## config.mk

```make
export PLATFORM = ihp-sg13g2
export DESIGN_NAME = tiny45_qspi_mem_flat
export DESIGN_NICKNAME = d
export VERILOG_FILES = /design/src/rtl/tiny45_mem_pkg.sv /design/src/rtl/tiny45_qspi_mem_if.sv /design/src/rtl/tiny45_qspi_nibble.sv /design/src/rtl/tiny45_qspi_mem.sv /design/src/flat_wrapper.sv
export SDC_FILE = /design/constraint.sdc
export NUM_CORES = 1
export LEC_CHECK = 0
export BUFFER_PORTS_ARGS = -buffer_cell sg13g2_buf_4
export CORE_MARGIN = 20
export CORE_UTILIZATION = 55
export CTS_CLUSTER_DIAMETER = 100
export DETAILED_ROUTE_END_ITERATION = 8
export MAX_ROUTING_LAYER = Metal4
export PLACE_DENSITY_LB_ADDON = 0.2
export SLEW_MARGIN = 10
export SYNTH_ARGS = -nofsm -noshare
export SYNTH_HDL_FRONTEND = slang
export SYNTH_SLANG_ARGS = --single-unit
```

## constraint.sdc

```tcl
create_clock -name clk -period 1.1 [get_ports clk]
set_input_delay 0.165 -clock clk [delete_from_list [all_inputs] [get_ports clk]]
set_output_delay 0.165 -clock clk [all_outputs]
set_load 0.03 [all_outputs]
```

## src/rtl/tiny45_mem_pkg.sv

```systemverilog
// Shared definitions for the Tiny45 load/store path: FSM states, mem_op size codes,
// default QPI command bytes and the access-size / load-extension helpers.
package tiny45_mem_pkg;

  typedef enum logic [3:0] {
    S_IDLE,
    S_STORE_CAP,
    S_CMD,
    S_ADDR,
    S_DUMMY,
    S_RDATA,
    S_WDATA,
    S_DESEL,
    S_RESP
  } state_e;

  localparam logic [1:0] MEM_BYTE = 2'd0;
  localparam logic [1:0] MEM_HALF = 2'd1;
  localparam logic [1:0] MEM_WORD = 2'd2;

  localparam logic [7:0] QPI_READ_CMD  = 8'hEB;
  localparam logic [7:0] QPI_WRITE_CMD = 8'h38;

  // Size code 3 is treated as a word access.
  function automatic logic [2:0] nbytes(input logic [2:0] mem_op);
    case (mem_op[1:0])
      MEM_BYTE: return 3'd1;
      MEM_HALF: return 3'd2;
      default:  return 3'd4;
    endcase
  endfunction

  function automatic logic [31:0] load_extend(input logic [31:0] w, input logic [2:0] mem_op);
    logic fill;
    fill = 1'b0;
    case (mem_op[1:0])
      MEM_BYTE: begin
        fill = ~mem_op[2] & w[7];
        return {{24{fill}}, w[7:0]};
      end
      MEM_HALF: begin
        fill = ~mem_op[2] & w[15];
        return {{16{fill}}, w[15:0]};
      end
      default: return w;
    endcase
  endfunction

endpackage

```

## src/rtl/tiny45_qspi_mem_if.sv

```systemverilog
// Core-side request/response signals plus the QPI device pins of the memory responder.
interface tiny45_qspi_mem_if;
  logic [23:0] addr;
  logic [2:0]  mem_op;
  logic        start_read;
  logic        start_write;
  logic [2:0]  counter;
  logic [3:0]  store_data;
  logic [3:0]  data_out;
  logic        load_data_ready;
  logic        busy;
  logic        spi_cs_n;
  logic        spi_clk;
  logic [3:0]  spi_data_out;
  logic        spi_data_oe;
  logic [3:0]  spi_data_in;

  modport slave (
    input  addr, mem_op, start_read, start_write, counter, store_data, spi_data_in,
    output data_out, load_data_ready, busy, spi_cs_n, spi_clk, spi_data_out, spi_data_oe
  );

  modport master (
    output addr, mem_op, start_read, start_write, counter, store_data, spi_data_in,
    input  data_out, load_data_ready, busy, spi_cs_n, spi_clk, spi_data_out, spi_data_oe
  );
endinterface

```

## src/rtl/tiny45_qspi_nibble.sv

```systemverilog
// Two-clock nibble timer: spi_clk phase and nibble index within the current FSM state.
// The index restarts whenever the last nibble of a state ends or the bus goes idle.
module tiny45_qspi_nibble #(
  parameter int unsigned NW = 5
) (
  input  logic          clk,
  input  logic          rstn,
  input  logic          run_i,
  input  logic          last_i,
  output logic          spi_clk_o,
  output logic          nib_end_o,
  output logic [NW-1:0] nib_o
);

  logic          ph_q;
  logic [NW-1:0] nib_q;

  always_ff @(posedge clk) begin
    if (!rstn || !run_i) begin
      ph_q  <= 1'b0;
      nib_q <= '0;
    end else begin
      ph_q <= ~ph_q;
      if (ph_q) nib_q <= last_i ? '0 : nib_q + NW'(1);
    end
  end

  // Second clock of a nibble: spi_clk high, device data is taken at its closing edge.
  assign spi_clk_o = ph_q & run_i;
  assign nib_end_o = ph_q & run_i;
  assign nib_o     = nib_q;

endmodule

```

## src/rtl/tiny45_qspi_mem.sv

```systemverilog
// Tiny45 memory responder: turns core load/store requests into QPI transactions and
// replays load results to the core as 8 nibbles aligned to counter==0.
module tiny45_qspi_mem
  import tiny45_mem_pkg::*;
#(
  parameter int unsigned DUMMY_NIBBLES = 6,
  parameter logic [7:0]  READ_CMD      = QPI_READ_CMD,
  parameter logic [7:0]  WRITE_CMD     = QPI_WRITE_CMD
) (
  input  logic             clk,
  input  logic             rstn,
  tiny45_qspi_mem_if.slave bus
);

  localparam int unsigned NW = 5;

  state_e        state_q, state_d;
  logic          wr_q, wr_d;
  logic [23:0]   addr_q, addr_d;
  logic [2:0]    op_q, op_d;
  logic [31:0]   word_q, word_d;
  logic [2:0]    cyc_q, cyc_d;

  logic          run, nib_end, nib_last, spi_clk, rdy;
  logic [NW-1:0] nib, nib_len;
  logic [7:0]    cmd_byte;
  logic [4:0]    addr_lsb, word_lsb;
  logic [3:0]    tx_nib;

  assign run = state_q inside {S_CMD, S_ADDR, S_DUMMY, S_RDATA, S_WDATA};

  always_comb begin
    nib_len = NW'(2);
    case (state_q)
      S_ADDR:           nib_len = NW'(6);
      S_DUMMY:          nib_len = NW'(DUMMY_NIBBLES);
      S_RDATA, S_WDATA: nib_len = NW'({nbytes(op_q), 1'b0});
      default:          ;
    endcase
  end

  assign nib_last = (nib == nib_len - NW'(1));

  tiny45_qspi_nibble #(.NW(NW)) u_nib (
    .clk       (clk),
    .rstn      (rstn),
    .run_i     (run),
    .last_i    (nib_last),
    .spi_clk_o (spi_clk),
    .nib_end_o (nib_end),
    .nib_o     (nib)
  );

  // Wire nibble n is byte n/2, high half first, so its word position is n^1.
  assign word_lsb = {nib[2:0] ^ 3'd1, 2'b00};
  assign addr_lsb = 5'd20 - {nib[2:0], 2'b00};
  assign cmd_byte = wr_q ? WRITE_CMD : READ_CMD;

  always_comb begin
    tx_nib = 4'h0;
    case (state_q)
      S_CMD:   tx_nib = nib[0] ? cmd_byte[3:0] : cmd_byte[7:4];
      S_ADDR:  tx_nib = addr_q[addr_lsb +: 4];
      S_WDATA: tx_nib = word_q[word_lsb +: 4];
      default: ;
    endcase
  end

  // Response waits in RESP until the core's counter wraps to 0, then streams 8 nibbles.
  assign rdy = (state_q == S_RESP) && (cyc_q != 3'd0 || bus.counter == 3'd0);

  always_comb begin
    state_d = state_q;
    wr_d    = wr_q;
    addr_d  = addr_q;
    op_d    = op_q;
    word_d  = word_q;
    cyc_d   = cyc_q;
    case (state_q)
      S_IDLE: begin
        if (bus.start_write) begin
          state_d = S_STORE_CAP;
          wr_d    = 1'b1;
          addr_d  = bus.addr;
          op_d    = bus.mem_op;
          cyc_d   = 3'd0;
        end else if (bus.start_read) begin
          state_d = S_CMD;
          wr_d    = 1'b0;
          addr_d  = bus.addr;
          op_d    = bus.mem_op;
          word_d  = '0;
        end
      end
      S_STORE_CAP: begin
        word_d[{cyc_q, 2'b00} +: 4] = bus.store_data;
        cyc_d = cyc_q + 3'd1;
        if (cyc_q == 3'd7) state_d = S_CMD;
      end
      S_CMD:   if (nib_end && nib_last) state_d = S_ADDR;
      S_ADDR:  if (nib_end && nib_last) state_d = wr_q ? S_WDATA : S_DUMMY;
      S_DUMMY: if (nib_end && nib_last) state_d = S_RDATA;
      S_RDATA: begin
        if (nib_end) word_d[word_lsb +: 4] = bus.spi_data_in;
        if (nib_end && nib_last) state_d = S_DESEL;
      end
      S_WDATA: if (nib_end && nib_last) state_d = S_DESEL;
      S_DESEL: begin
        cyc_d = cyc_q + 3'd1;
        if (cyc_q == 3'd1) begin
          cyc_d = 3'd0;
          if (wr_q) begin
            state_d = S_IDLE;
          end else begin
            state_d = S_RESP;
            word_d  = load_extend(word_q, op_q);
          end
        end
      end
      S_RESP: begin
        if (rdy) begin
          cyc_d = cyc_q + 3'd1;
          if (cyc_q == 3'd7) state_d = S_IDLE;
        end
      end
      default: state_d = S_IDLE;
    endcase
  end

  always_ff @(posedge clk) begin
    if (!rstn) begin
      state_q <= S_IDLE;
      wr_q    <= 1'b0;
      addr_q  <= '0;
      op_q    <= '0;
      word_q  <= '0;
      cyc_q   <= '0;
    end else begin
      state_q <= state_d;
      wr_q    <= wr_d;
      addr_q  <= addr_d;
      op_q    <= op_d;
      word_q  <= word_d;
      cyc_q   <= cyc_d;
    end
  end

  assign bus.busy            = (state_q != S_IDLE);
  assign bus.spi_cs_n        = ~run;
  assign bus.spi_clk         = spi_clk;
  assign bus.spi_data_oe     = state_q inside {S_CMD, S_ADDR, S_WDATA};
  assign bus.spi_data_out    = tx_nib;
  assign bus.load_data_ready = rdy;
  assign bus.data_out        = rdy ? word_q[{cyc_q, 2'b00} +: 4] : 4'h0;

endmodule

```

## src/flat_wrapper.sv

```systemverilog
// flat-port wrapper written by rule: the top's interface ports become plain ports
module tiny45_qspi_mem_flat import tiny45_mem_pkg::*;
#(
  parameter int unsigned DUMMY_NIBBLES = 6,
  parameter logic [7:0]  READ_CMD      = QPI_READ_CMD,
  parameter logic [7:0]  WRITE_CMD     = QPI_WRITE_CMD
)
  (clk, rstn, bus_addr, bus_mem_op, bus_start_read, bus_start_write, bus_counter, bus_store_data, bus_spi_data_in, bus_data_out, bus_load_data_ready, bus_busy, bus_spi_cs_n, bus_spi_clk, bus_spi_data_out, bus_spi_data_oe);
  tiny45_qspi_mem_if bus_i ();
  input  logic clk;
  input  logic rstn;
  input wire logic [$bits(bus_i.addr)-1:0] bus_addr;
  input wire logic [$bits(bus_i.mem_op)-1:0] bus_mem_op;
  input wire logic [$bits(bus_i.start_read)-1:0] bus_start_read;
  input wire logic [$bits(bus_i.start_write)-1:0] bus_start_write;
  input wire logic [$bits(bus_i.counter)-1:0] bus_counter;
  input wire logic [$bits(bus_i.store_data)-1:0] bus_store_data;
  input wire logic [$bits(bus_i.spi_data_in)-1:0] bus_spi_data_in;
  output wire logic [$bits(bus_i.data_out)-1:0] bus_data_out;
  output wire logic [$bits(bus_i.load_data_ready)-1:0] bus_load_data_ready;
  output wire logic [$bits(bus_i.busy)-1:0] bus_busy;
  output wire logic [$bits(bus_i.spi_cs_n)-1:0] bus_spi_cs_n;
  output wire logic [$bits(bus_i.spi_clk)-1:0] bus_spi_clk;
  output wire logic [$bits(bus_i.spi_data_out)-1:0] bus_spi_data_out;
  output wire logic [$bits(bus_i.spi_data_oe)-1:0] bus_spi_data_oe;
  assign bus_i.addr = bus_addr;
  assign bus_i.mem_op = bus_mem_op;
  assign bus_i.start_read = bus_start_read;
  assign bus_i.start_write = bus_start_write;
  assign bus_i.counter = bus_counter;
  assign bus_i.store_data = bus_store_data;
  assign bus_i.spi_data_in = bus_spi_data_in;
  assign bus_data_out = bus_i.data_out;
  assign bus_load_data_ready = bus_i.load_data_ready;
  assign bus_busy = bus_i.busy;
  assign bus_spi_cs_n = bus_i.spi_cs_n;
  assign bus_spi_clk = bus_i.spi_clk;
  assign bus_spi_data_out = bus_i.spi_data_out;
  assign bus_spi_data_oe = bus_i.spi_data_oe;
  tiny45_qspi_mem #(.DUMMY_NIBBLES(DUMMY_NIBBLES), .READ_CMD(READ_CMD), .WRITE_CMD(WRITE_CMD)) u_core (.clk(clk), .rstn(rstn), .bus(bus_i));
endmodule
```

==> run summary, run 1 <==
The run finished, with violations left. The final reports fail on max-fanout violations, negative setup slack. For this run, the top clock speed supported by timing is 0.570 GHz. STA classifies the critical path startpoint as a register. After synthesis, the netlist uses 37 different library cells. The H-tree depth is 4, and the maximum fanout along the worst path is 6. The tools report the largest voltage drop on the vdd net as 10.7 mV. The number of hold-slack violations in the final timing report was 0. In this run, the number of DRC markers left after iteration 0 of detailed routing was 644.

Dividing the detail-routed wire length by the instance count gives 30.4 um. The critical path data arrival time came out at 1.59 ns. In the routed layout, each cell is associated on average with a via count of 6.64. For the leakage power total, the log shows 336 nW. The share of synthesized area spent on multiplexers is 0.143. Among all flip-flop cells after synthesis, the most frequent one is dfrbpq_1. After floorplanning, the core was divided into 35 placement rows.

The critical path data required time was 0.94 ns. The layout-stage area growth over the synthesis result is 49.2%. Fraction of synthesized cell area taken by the top area cell type: 0.344.

TritonCTS built the clock tree. After synthesis, the cell types taking the most area are dfrbpq_1 (34%), mux2_1 (11%), a21oi_1 (5.2%). The quantity of I/O buffers inserted on ports came out at 54. The initial antenna violation count was 0. The post-synthesis share of cell area spent on and, or, nand and nor gates came out at 0.255. The repair_antennas step left the layout with diodes totalling 0.

The fraction of layout instances using a drive strength above 1 works out to 0.318. Clock skew on the completed layout was measured at 0.00740 ns. Summed over all nets, the half-perimeter wirelength after detailed placement is 20700 um.

The run gives 0.856 as the final core utilization. In the routed design, unresolved DRC markers number 0. The final worst setup slack was -0.653 ns.

The number of max-fanout violations in the final report is 1. The logs give 0 for the max-cap check violation count and 13000 um for the wire length on Metal3. The logs give 42900 um for the first-pass GRT wire length and 0.165 for the overall track demand over capacity in global routing. The smallest clock period supported by the final layout is computed as 1.75 ns.

The pre-antenna-repair detailed-routing pass consisted of 5 iterations. In this run the vertical extent of the chip is 177 um. The logs give 2 for the clock tree buffer depth and 0.574 for the initial core utilization. Setup repair after global routing could not meet its margin everywhere. The top cell types in the final layout, fill and taps aside, are buf_1 (148), tiehi (73), dfrbpq_1 (67), buf_4 (63). The count of final max-slew check failures is 0. The die is 177 um wide. Wire length on Metal4: 4360 um. Routability-driven placement finished with a final weighted congestion of 0.648. In this run the worst hold path is classified as input pin to register. The total power after layout came out at 0.0130 W. The yosys synthesis warning count came out at 1. The highest metal layer used by the detailed router is Metal4. STA classifies the critical path endpoint as an output port.

Clock-pin slew was measured on the worst setup and hold paths at 0.04 ns. After the last flow step, the layout net total stands at 1100. The combinational family with the most area after synthesis is simple AND/OR/NAND/NOR gates. The synthesized-area fraction occupied by ao, oa, aoi and oai cells works out to 0.162. The sequential fraction of the synthesis area came out at 0.344.

The slew at the pin with the worst max-slew slack is 0.337 ns, and the count of state elements after synthesis is 73. In this run the mean area of a mapped cell was 15.0 um^2. The detailed router placed 7061 vias in this run. The tools report the count of clock tree sinks as 73. The final critical-path share of the clock period works out to 1.59. The run gives 31500 um^2 as the overall die area. In this run the cell area of the synthesized design comes to 10400 um^2. Library cell used as clock root buffer: buf_4.

OpenSTA, run right after detailed placement, puts the worst setup slack at -0.288 ns. The routed length on Metal2 came out at 15000 um. In the synthesized netlist, the number of instances is 692. The core region is 18100 um^2.

The number of global-route vias before repair is 6433, and the final routed wirelength across all metal layers is 32300 um. Type of the worst setup path: register to output port. The parity-gate share of the synthesized area counting xor and xnor cells was 0.0112; the register-to-register setup slack was -0.38 ns. The total power per unit cell area was 839 nW/um^2. The tools report the largest net degree at the start of global routing as 17. The run gives 83 as the total of endpoints with negative setup slack in the final report.

The biggest area contributor in the post-synthesis netlist is dfrbpq_1. Clock tree synthesis inserted a total of 17 buffers. During tapcell insertion the tool placed 0 well taps. Most frequent standard cell in the layout excluding fill and tap cells: buf_1.

Once detail routing completed, the nets flagged for antenna violations numbered 0. The tools report the remaining global-route overflow as 0. The tools report the later-pin clock latency in the skew report as 0.34 ns.

For the headroom to the max-slew limit, the log shows 0.866. The tools report the number of primary I/O pins as 55.
## path summary, 6_finish.rpt
path,startpoint,end,depth (start not counted)
worst min register to register,u_core.word_q[0],u_core.word_q[0],2
worst max register to register,u_core.state_q[0],u_core.word_q[2],11
worst min-delay path,bus_store_data[0],u_core.word_q[0],4
worst max-delay path,u_core.u_nib.nib_o[1],bus_spi_data_out[0],8
## worst max-delay path, cell delays in order, from the launching register on
cell and delay, ns:
dfrbpq_2 0.26, buf_8 0.11, nand3b_1 0.17, or2_1 0.17
o21ai_1 0.05, o21ai_1 0.09, a221oi_1 0.13, o21ai_1 0.13
buf_4 0.13
## synth_stat cells, types with 5 or more instances
master / n
a21oi_1: 59
a221oi_1: 19
a22oi_1: 36
and2_1: 19
and3_1: 17
buf_1: 36
buf_2: 22
buf_4: 6
buf_8: 7
dfrbpq_1: 73
inv_1: 18
mux2_1: 63
mux4_1: 9
nand2_1: 63
nand2b_1: 22
nand3_1: 12
nand3b_1: 6
nor2_1: 58
nor2_2: 9
nor2b_1: 13
nor3_1: 13
nor3_2: 24
nor4_1: 5
o21ai_1: 49
or2_1: 9
## state kept, by name, indices dropped and copies added (netlist names)
| name | count |
|---|---|
| u_core.state_q | 4 |
| u_core.cyc_q | 3 |
| u_core.addr_q | 24 |
| u_core.u_nib.nib_o | 5 |
| u_core.u_nib.ph_q | 1 |
| u_core.word_q | 32 |
| u_core.op_q | 3 |
| u_core.wr_q | 1 |
## area by class of cell
type	instances	area, um^2
clock buffer	17	392
clock inverter	7	38.1
fill	541	2610
inverter	19	129
multi-input combinational	527	6400
sequential	73	3590
tie	73	530
timing repair buffer	347	4410
## logic make-up after synthesis
family | Yosys count
flip-flops | 73
other | 1
AO/OA/AOI/OAI | 166
AND/OR/NAND/NOR | 281
buffers and inverters | 91
XOR/XNOR | 8
multiplexers | 72
## per-stage QoR
step	hold WS, ns	std cells	instance area [um^2]	TNS (ns)
3_5_place_dp	0.301	972	13100	-12.44
5_1_grt	0.142	1063	15500	-27.43
4_1_cts	0.000348	1040	14400	-13.50
2_1_floorplan	0.271	764	11100	-2.35
6_report	0.156	1063	15500	-20.90
3_3_place_gp	0.297	972	13100	-10.06
## layer usage
metal / vias to the layer above / global-route usage
Metal3: 612 / 0.183
Metal4: 0 / 0.00741
Metal1: 3174 / -
Metal2: 3275 / 0.299
Metal5: - / -
## report_power, final
part           switching [W]  total [W]  internal [W]
registers           0.000346    0.00482       0.00448
logic                0.00288    0.00621       0.00333
clock network       0.000846    0.00196       0.00112
total                0.00408     0.0130       0.00892
## repair_timing
item                                    in CTS  in global routing
resized for setup                           51                147
setup buffers                               18                 26
endpoints found under the setup margin      85                 85
pin swaps                                   11                 85
hold buffers                                26                  2
endpoints found under the hold margin       27                  2
Power figures use the tool's default switching activity.
==> run 2, diff against run 1 <==
- ABC_AREA: not set -> 1
- PLACE_DENSITY: not set -> 0.78
- PLACE_DENSITY_LB_ADDON: 0.2 -> not set
==> run 2 against run 1 <==
Against the previous run:
- the flow still finishes with violations (max-fanout violations, negative setup slack)
- largest power group unchanged
- combinational power hardly changed
- maximum frequency up 11%
- hold slack lost 0.14 ns
- via count up 0.47%
- final area decreased by 6.8%
- clock power is 3% lower
- die area down 6.0%
- total power decreased by 1.3%
- register-to-register slack worse by 0.099 ns
- critical path depth up 7
- sequential share of layout area is 1.7 points higher
- area after synthesis decreased by 7.7%
==> run summary, run 2 <==
The run finished, with violations left. The checks that failed: max-fanout violations, negative setup slack. The floorplan die width works out to 172 um. The worst setup path is launched from a register. The clock passes through at most 2 buffers.

The fraction of layout instances using a drive strength above 1 came out at 0.289. Type of the worst setup path: register to register. The worst setup path is captured at a register. Depth of the most critical reg-to-reg path: 15. The logs give 0.34 ns for the later-pin clock latency in the skew report and 20400 um for the final HPWL from detailed placement.

The yosys synthesis warning count is 1, and the post-route cell area is 14400 um^2. At the pin with the least slew margin, the transition time is 0.403 ns. 55 I/O pins were placed. Power spread over the standard cell area amounts to 889 nW/um^2. The run gives 0.854 as the final core utilization. The top cell type by total area after synthesis was dfrbpq_1. The run gives 33 as the number of distinct standard cells referenced by the synthesized netlist. For the critical path data required time, the log shows 1.29 ns. The die outline height is 172 um. The per-cell routed wire length is 26.4 um, and the worst hold path cell count is 3. The most frequently used cell type in the post-synthesis netlist is a21oi_1. TritonCTS built the clock tree.

After synthesis, the largest family of logic cells by area is compound AO/OA/AOI/OAI gates. The total power after layout came out at 0.0128 W. Max-cap violations in this run came to 0. By area the synthesized netlist is led by dfrbpq_1 (37%), a21oi_1 (12%), o21ai_1 (9.3%). Library cell used as clock root buffer: buf_4. The smallest clock period supported by the final layout is computed as 1.58 ns.

The tools report the largest net degree at the start of global routing as 17. By count the netlist is led by a21oi_1 (125), o21ai_1 (98), inv_1 (96). The initial core utilization was 0.567.

After synthesis the netlist holds a flip-flop and latch count of 73. The final critical-path share of the clock period is 1.44. Routability-driven placement finished with a final weighted congestion of 0.695.

The most frequently used flop master after synthesis was dfrbpq_1. The count of clock tree sinks is 73. After global routing the overflow that remains totals 0.

The tools report the initial antenna violation count as 0. The register-to-register setup slack came out at -0.48 ns. The tools report the number of hold-slack violations in the final timing report as 0. The sequential fraction of the synthesis area came out at 0.373.

The average size of a mapped cell works out to 12.7 um^2. The logs give 6482 for the number of global-route vias before repair and 301 nW for the leakage power total. The share of synthesized area spent on multiplexers is 0.

After the last flow step, the layout net total stands at 1159. For the final routed database, the setup TNS stands at -20.59 ns. The fraction of synthesized cell area taken by the top area cell type is 0.373. The post-synthesis share of cell area spent on and, or, nand and nor gates was 0.239; the number of flip-flops in the largest register was 32. The critical path data arrival time was 1.77 ns. The number of max-fanout violations in the final report is 1. u_core.word_q holds more flip-flops than any other register.

OpenSTA, run right after detailed placement, puts the worst setup slack at -0.242 ns. The first global-routing pass estimated 42400 um of wire. For the number of design-rule violations left by the first detailed-router iteration, the log shows 801.

The cell row count is 34. The achievable clock frequency is 0.633 GHz. Synthesis handed over a netlist of 753 instances.

After floorplanning, the core was sized to cover 16900 um^2. In the routed design, unresolved DRC markers number 0. The number of antenna diodes was 0. The total iterations of the first detailed-routing run was 5; the quantity of I/O buffers inserted on ports was 54. The parity-gate share of the synthesized area counting xor and xnor cells came out at 0.00455.

Setup repair after global routing could not meet its margin everywhere. The headroom to the max-slew limit is 0.839. Summing all placed instances gives a cell area of 12100 um^2. H-tree depth: 4. Worst hold-check path type: input pin to register.

Via count normalized by instance count: 6.32. The top cell types in the final layout, fill and taps aside, are buf_1 (143), a21oi_1 (106), o21ai_1 (98), inv_1 (87), tiehi (73). In this run the worst path has a maximum fanout of 4. Setup violations remaining at the end of the flow were counted as 86. The synthesized-area fraction occupied by ao, oa, aoi and oai cells works out to 0.272. The die covers 29600 um^2. The post-synthesis instance area is 9580 um^2.

The layout-stage area growth over the synthesis result was 50.7%. In this run, CTS created clock tree buffers numbering 17. Detailed routing inserted a total of 7094 vias.

The library cell used most frequently in the layout, excluding fill and tap cells, is buf_1. For this block, the routed nets add up to 29600 um of wire. The count of final max-slew check failures is 0, and the remaining antenna violation count after routing is 0. The largest voltage drop on the vdd net was 26.6 mV. For the final database, setup skew stands at 0.00553 ns. The overall track demand over capacity in global routing is 0.175, and the tap cell count is 0. The clock transition at the registers of the reported paths is 0.04 ns, and the final worst setup slack is -0.479 ns.
run 2: metal layers:
layer   global-route usage  routed length, um
Metal2               0.331              14100
Metal3               0.180              11600
Metal4              0.0114               3870
Metal5                   -                  0
run 2: worst max-delay path: stages, from the launching register on:
cell      delay, ns
dfrbpq_2       0.23
buf_8          0.09
nand2_2        0.06
buf_2          0.09
nor2_2         0.10
buf_1          0.11
buf_2          0.08
nor2_2         0.04
nand2_1        0.05
nand2_2        0.06
nand2_2        0.05
nand2_2        0.09
nand2_2        0.08
nand2_2        0.11
nand2_2        0.05
nor2b_1        0.15
run 2: worst paths after layout:
path	from	end
max	u_core.state_q[0]	u_core.state_q[0]
min	bus_addr[0]	u_core.addr_q[0]
max reg2reg	u_core.state_q[0]	u_core.state_q[0]
min reg2reg	u_core.u_nib.ph_q	u_core.u_nib.ph_q
run 2: power by group:
| group | total, W | switching [W] | internal, W |
|---|---|---|---|
| clock | 0.00190 | 0.000786 | 0.00112 |
| sequential | 0.00471 | 0.000312 | 0.00440 |
| combinational | 0.00622 | 0.00303 | 0.00319 |
run 2: per-stage QoR:
stage	std cells	hold slack, ns
after floorplan	825	0.257
after global placement	1020	0.257
after detailed placement	1020	0.259
after CTS	1097	0.00489
after global routing	1122	0.00492
final	1122	0.0156
run 2: area by class of cell:
type,instances,area [um^2]
clock buffers,17,392
clock inverters,7,38.1
flip-flops and latches,73,3590
repair buffers,312,3940
multi-input cells,536,5290
tie cells,73,530
inverters,104,657
fillers,574,2470
run 2: cells by family after synthesis:
| family | Yosys count |
|---|---|
| buffers and inverters | 143 |
| DFF | 73 |
| other | 1 |
| xor gates and xnor gates | 3 |
| AOI/OAI and AO/OA | 269 |
| and+or+nand+nor | 264 |
run 2: repair_timing:
item / in CTS / in global routing
pin swaps: 49 / 43
gates cloned: 0 / 0
resized for setup: 108 / 92
hold buffers: 22 / 0
endpoints found under the setup margin: 86 / 86
hold endpoints to repair: 22 / 0
setup buffers: 37 / 33
==> run 3, diff against run 2 <==
- TNS_END_PERCENT: not set -> 20
==> run 3 against run 2 <==
Against the previous run:
- cell count decreased by 0.98%
- global-route usage increased by 0.76 points
- non-clock buffer count decreased by 19
- sequential share of layout area increased by 0.49 points
- sequential power about the same
- setup slack got worse by 0.0054 ns
- via count about the same
- first-iteration DRC count decreased by 2.6%
- largest cell class unchanged
- the run still ends with max-fanout violations, negative setup slack unresolved
- maximum frequency decreased by 0.34%
- clock skew increased by 0.0018 ns
- combinational power decreased by 12%
- critical path type unchanged
==> run summary, run 3 (synthesized netlist as in run 2, its figures left out) <==
In the routed design, unresolved DRC markers number 0. Summing internal, switching and leakage power gives 0.0122 W. The overall track demand over capacity in global routing is 0.182. The run gives 20000 um as the final HPWL from detailed placement. Largest voltage drop on the vdd net: 16.2 mV.

Along the worst path, the maximum fanout reaches 5. The count of nets left with antenna violations once routing finished came out at 0. The logs give 2 for the clock tree buffer depth and 0.909 for the headroom to the max-slew limit. The number of hold-slack violations in the final timing report came out at 0. The final weighted congestion in routability-driven placement was 0.670. OpenSTA, run right after detailed placement, puts the worst setup slack at -0.350 ns.

More flip-flops sit in one register than any other, and that register is u_core.word_q. The logs give 0.34 ns for the later-pin clock latency in the skew report and 29500 um for the final routed wirelength across all metal layers. The area of the core came out at 16900 um^2.

The run gives 0 as the tap cell count. The number of cells on the worst reg-to-reg path is 13. The worst register-to-register path begins at u_core.state_q[1]. Counting the buffers created by CTS gives 17. The checks that failed: max-fanout violations, negative setup slack.

The endpoint type of the worst setup path was a register. The run gives 7098 as the detailed-route via count. Derived from the worst setup path, the maximum achievable clock frequency is 0.631 GHz. 0 antenna diodes ended up in the layout.

For the critical path data required time, the log shows 1.32 ns. In this run the most critical hold path is launched from bus_addr[13]. The smallest hold slack is 0.0191 ns.

The critical path is of the register to register type. Floorplan die width: 172 um. The final critical-path share of the clock period is 1.44.

The path with the worst hold slack has its endpoint at u_core.addr_q[13]. The floorplan has 34 rows. For this design the static power due to leakage is 310 nW.

The die outline height was 172 um. Most frequent standard cell in the layout excluding fill and tap cells: buf_1. Setup repair after global routing could not meet its margin everywhere. The first-pass GRT wire length was 44200 um; the quantity of I/O buffers inserted on ports was 54. The initial antenna violation count was 0. The logs give 5180 um^2 for the footprint of the multi-input gates and 592 for the filler cell count in the final layout.

The tightest min-delay check is of the input pin to register type. Largest net degree at the start of global routing: 17. The run finished, with violations left. The finished layout holds 1111 standard cells, fillers aside. The number of design-rule violations left by the first detailed-router iteration is 780, and the post-route minimum period is 1.58 ns. Number of global-route vias before repair: 6586. In the layout the commonest cells are buf_1 (132), a21oi_1 (113), o21ai_1 (98), inv_1 (87), tiehi (73). The floorplan step defined a die boundary enclosing 29600 um^2. Clock-pin slew was measured on the worst setup and hold paths at 0.04 ns. Dividing the detail-routed wire length by the instance count gives 26.6 um.

In this run the number of H-tree levels came out at 4. The logs give 1 for the number of max-fanout violations in the final report and 4 for the total iterations of the first detailed-routing run. TritonCTS built the clock tree. The tools report the count of final max-slew check failures as 0.

The tools report the reg-to-reg critical path endpoint as u_core.word_q[21]. Clock skew on the completed layout was measured at 0.00737 ns. The fraction of layout instances using a drive strength above 1 works out to 0.268. The final worst setup slack was -0.484 ns; the layout-stage area growth over the synthesis result was 47.8%. The cell type of the slowest stage on the worst timing path was dfrbpq_2. Registers take 3590 um^2.

Dividing total power by cell area gives a power density of 863 nW/um^2. The net count of the finished layout is 1140. For this design, the sink count on the clock tree is 73. For the pin with the worst max-slew slack, the measured transition is 0.229 ns.

In this run the register-to-register setup slack is -0.48 ns. The number of flip-flops in the largest register was 32; the instance count after placement with tap cells included was 1015. Startpoint type of the worst setup path: a register.

The tools report the initial core utilization as 0.567. The tools report the total negative setup slack as -25.01 ns. The library cell used as clock root buffer was buf_4.

Longest individual stage delay on the worst path: 0.21 ns. The max-cap check violation count came out at 0. The signal on the critical path passes through nor2_2, buf_2, inv_2, nor2_2, nand2_2, o21ai_1, nand2_2, o21ai_1, buf_8, nand2_2, buf_8, nor3_2, nor2_2. In the routed layout, each cell is associated on average with a via count of 6.39. 55 I/O pins were placed. Setup violations remaining at the end of the flow were counted as 86.

The logs give 1.81 ns for the critical path data arrival time and 0 for the remaining global-route overflow. Worst hold path cell count: 3.
==> run 3: what timing repair did <==
| action | CTS | global route |
|---|---|---|
| gates cloned | 0 | 0 |
| setup buffers | 32 | 18 |
| endpoints found under the hold margin | 23 | 0 |
| hold buffers | 23 | 0 |
| pin swaps | 38 | 35 |
| resized for setup | 103 | 48 |
| endpoints found under the setup margin | 86 | 86 |
==> run 3: stage by stage <==
stage | cell area, um^2 | util
after detailed placement | 12100 | 0.717
after global placement | 12100 | 0.716
after CTS | 13800 | 0.817
after global routing | 14200 | 0.838
after floorplan | 10100 | -
final | 14200 | 0.838
==> run 3: layer usage <==
layer | track usage | part of all wire | vias up | routed length, um
Metal4 | 0.0185 | 0.14 | 0 | 4270
Metal1 | - | - | 3261 | -
Metal3 | 0.184 | 0.39 | 663 | 11600
Metal2 | 0.344 | 0.46 | 3174 | 13600
Metal5 | - | 0 | - | 0
==> run 3: worst max path at each step <==
| stage | startpoint | to | slack (ns) | depth (start not counted) |
|---|---|---|---|---|
| 2_1_floorplan | u_core.cyc_q[0] | u_core.word_q[19] | -0.14 | 13 |
| 3_3_place_gp | u_core.state_q[2] | bus_data_out[1] | -0.16 | 7 |
| 3_5_place_dp | u_core.state_q[0] | u_core.word_q[4] | -0.35 | 11 |
| 4_1_cts | u_core.u_nib.nib_o[1] | bus_spi_data_out[2] | -0.45 | 9 |
| 5_1_grt | u_core.u_nib.nib_o[1] | bus_spi_data_out[0] | -0.56 | 9 |
| 6_report | u_core.state_q[1] | u_core.word_q[21] | -0.48 | 13 |
==> run 3: layout make-up <==
type                       instances  share of cell area
clock inverter                     7             0.00269
clock buffer                      25              0.0318
inverter                         104              0.0453
multi-input combinational        536               0.365
timing repair buffer             293               0.264
sequential                        73               0.254
tie                               73              0.0374
==> run 3: power breakdown <==
group          total, W  internal [W]  switching, W
clock network   0.00204       0.00120      0.000838
logic           0.00549       0.00265       0.00284
registers       0.00470       0.00440      0.000302
total            0.0122       0.00824       0.00398
==> run 3: worst max-delay path: cells and delay by family (launching register included) <==
family,cells,cell delay (ns)
AO/OA/AOI/OAI,2,0.24
buffers and inverters,4,0.38
flip-flops,1,0.21
AND/OR/NAND/NOR,7,0.63
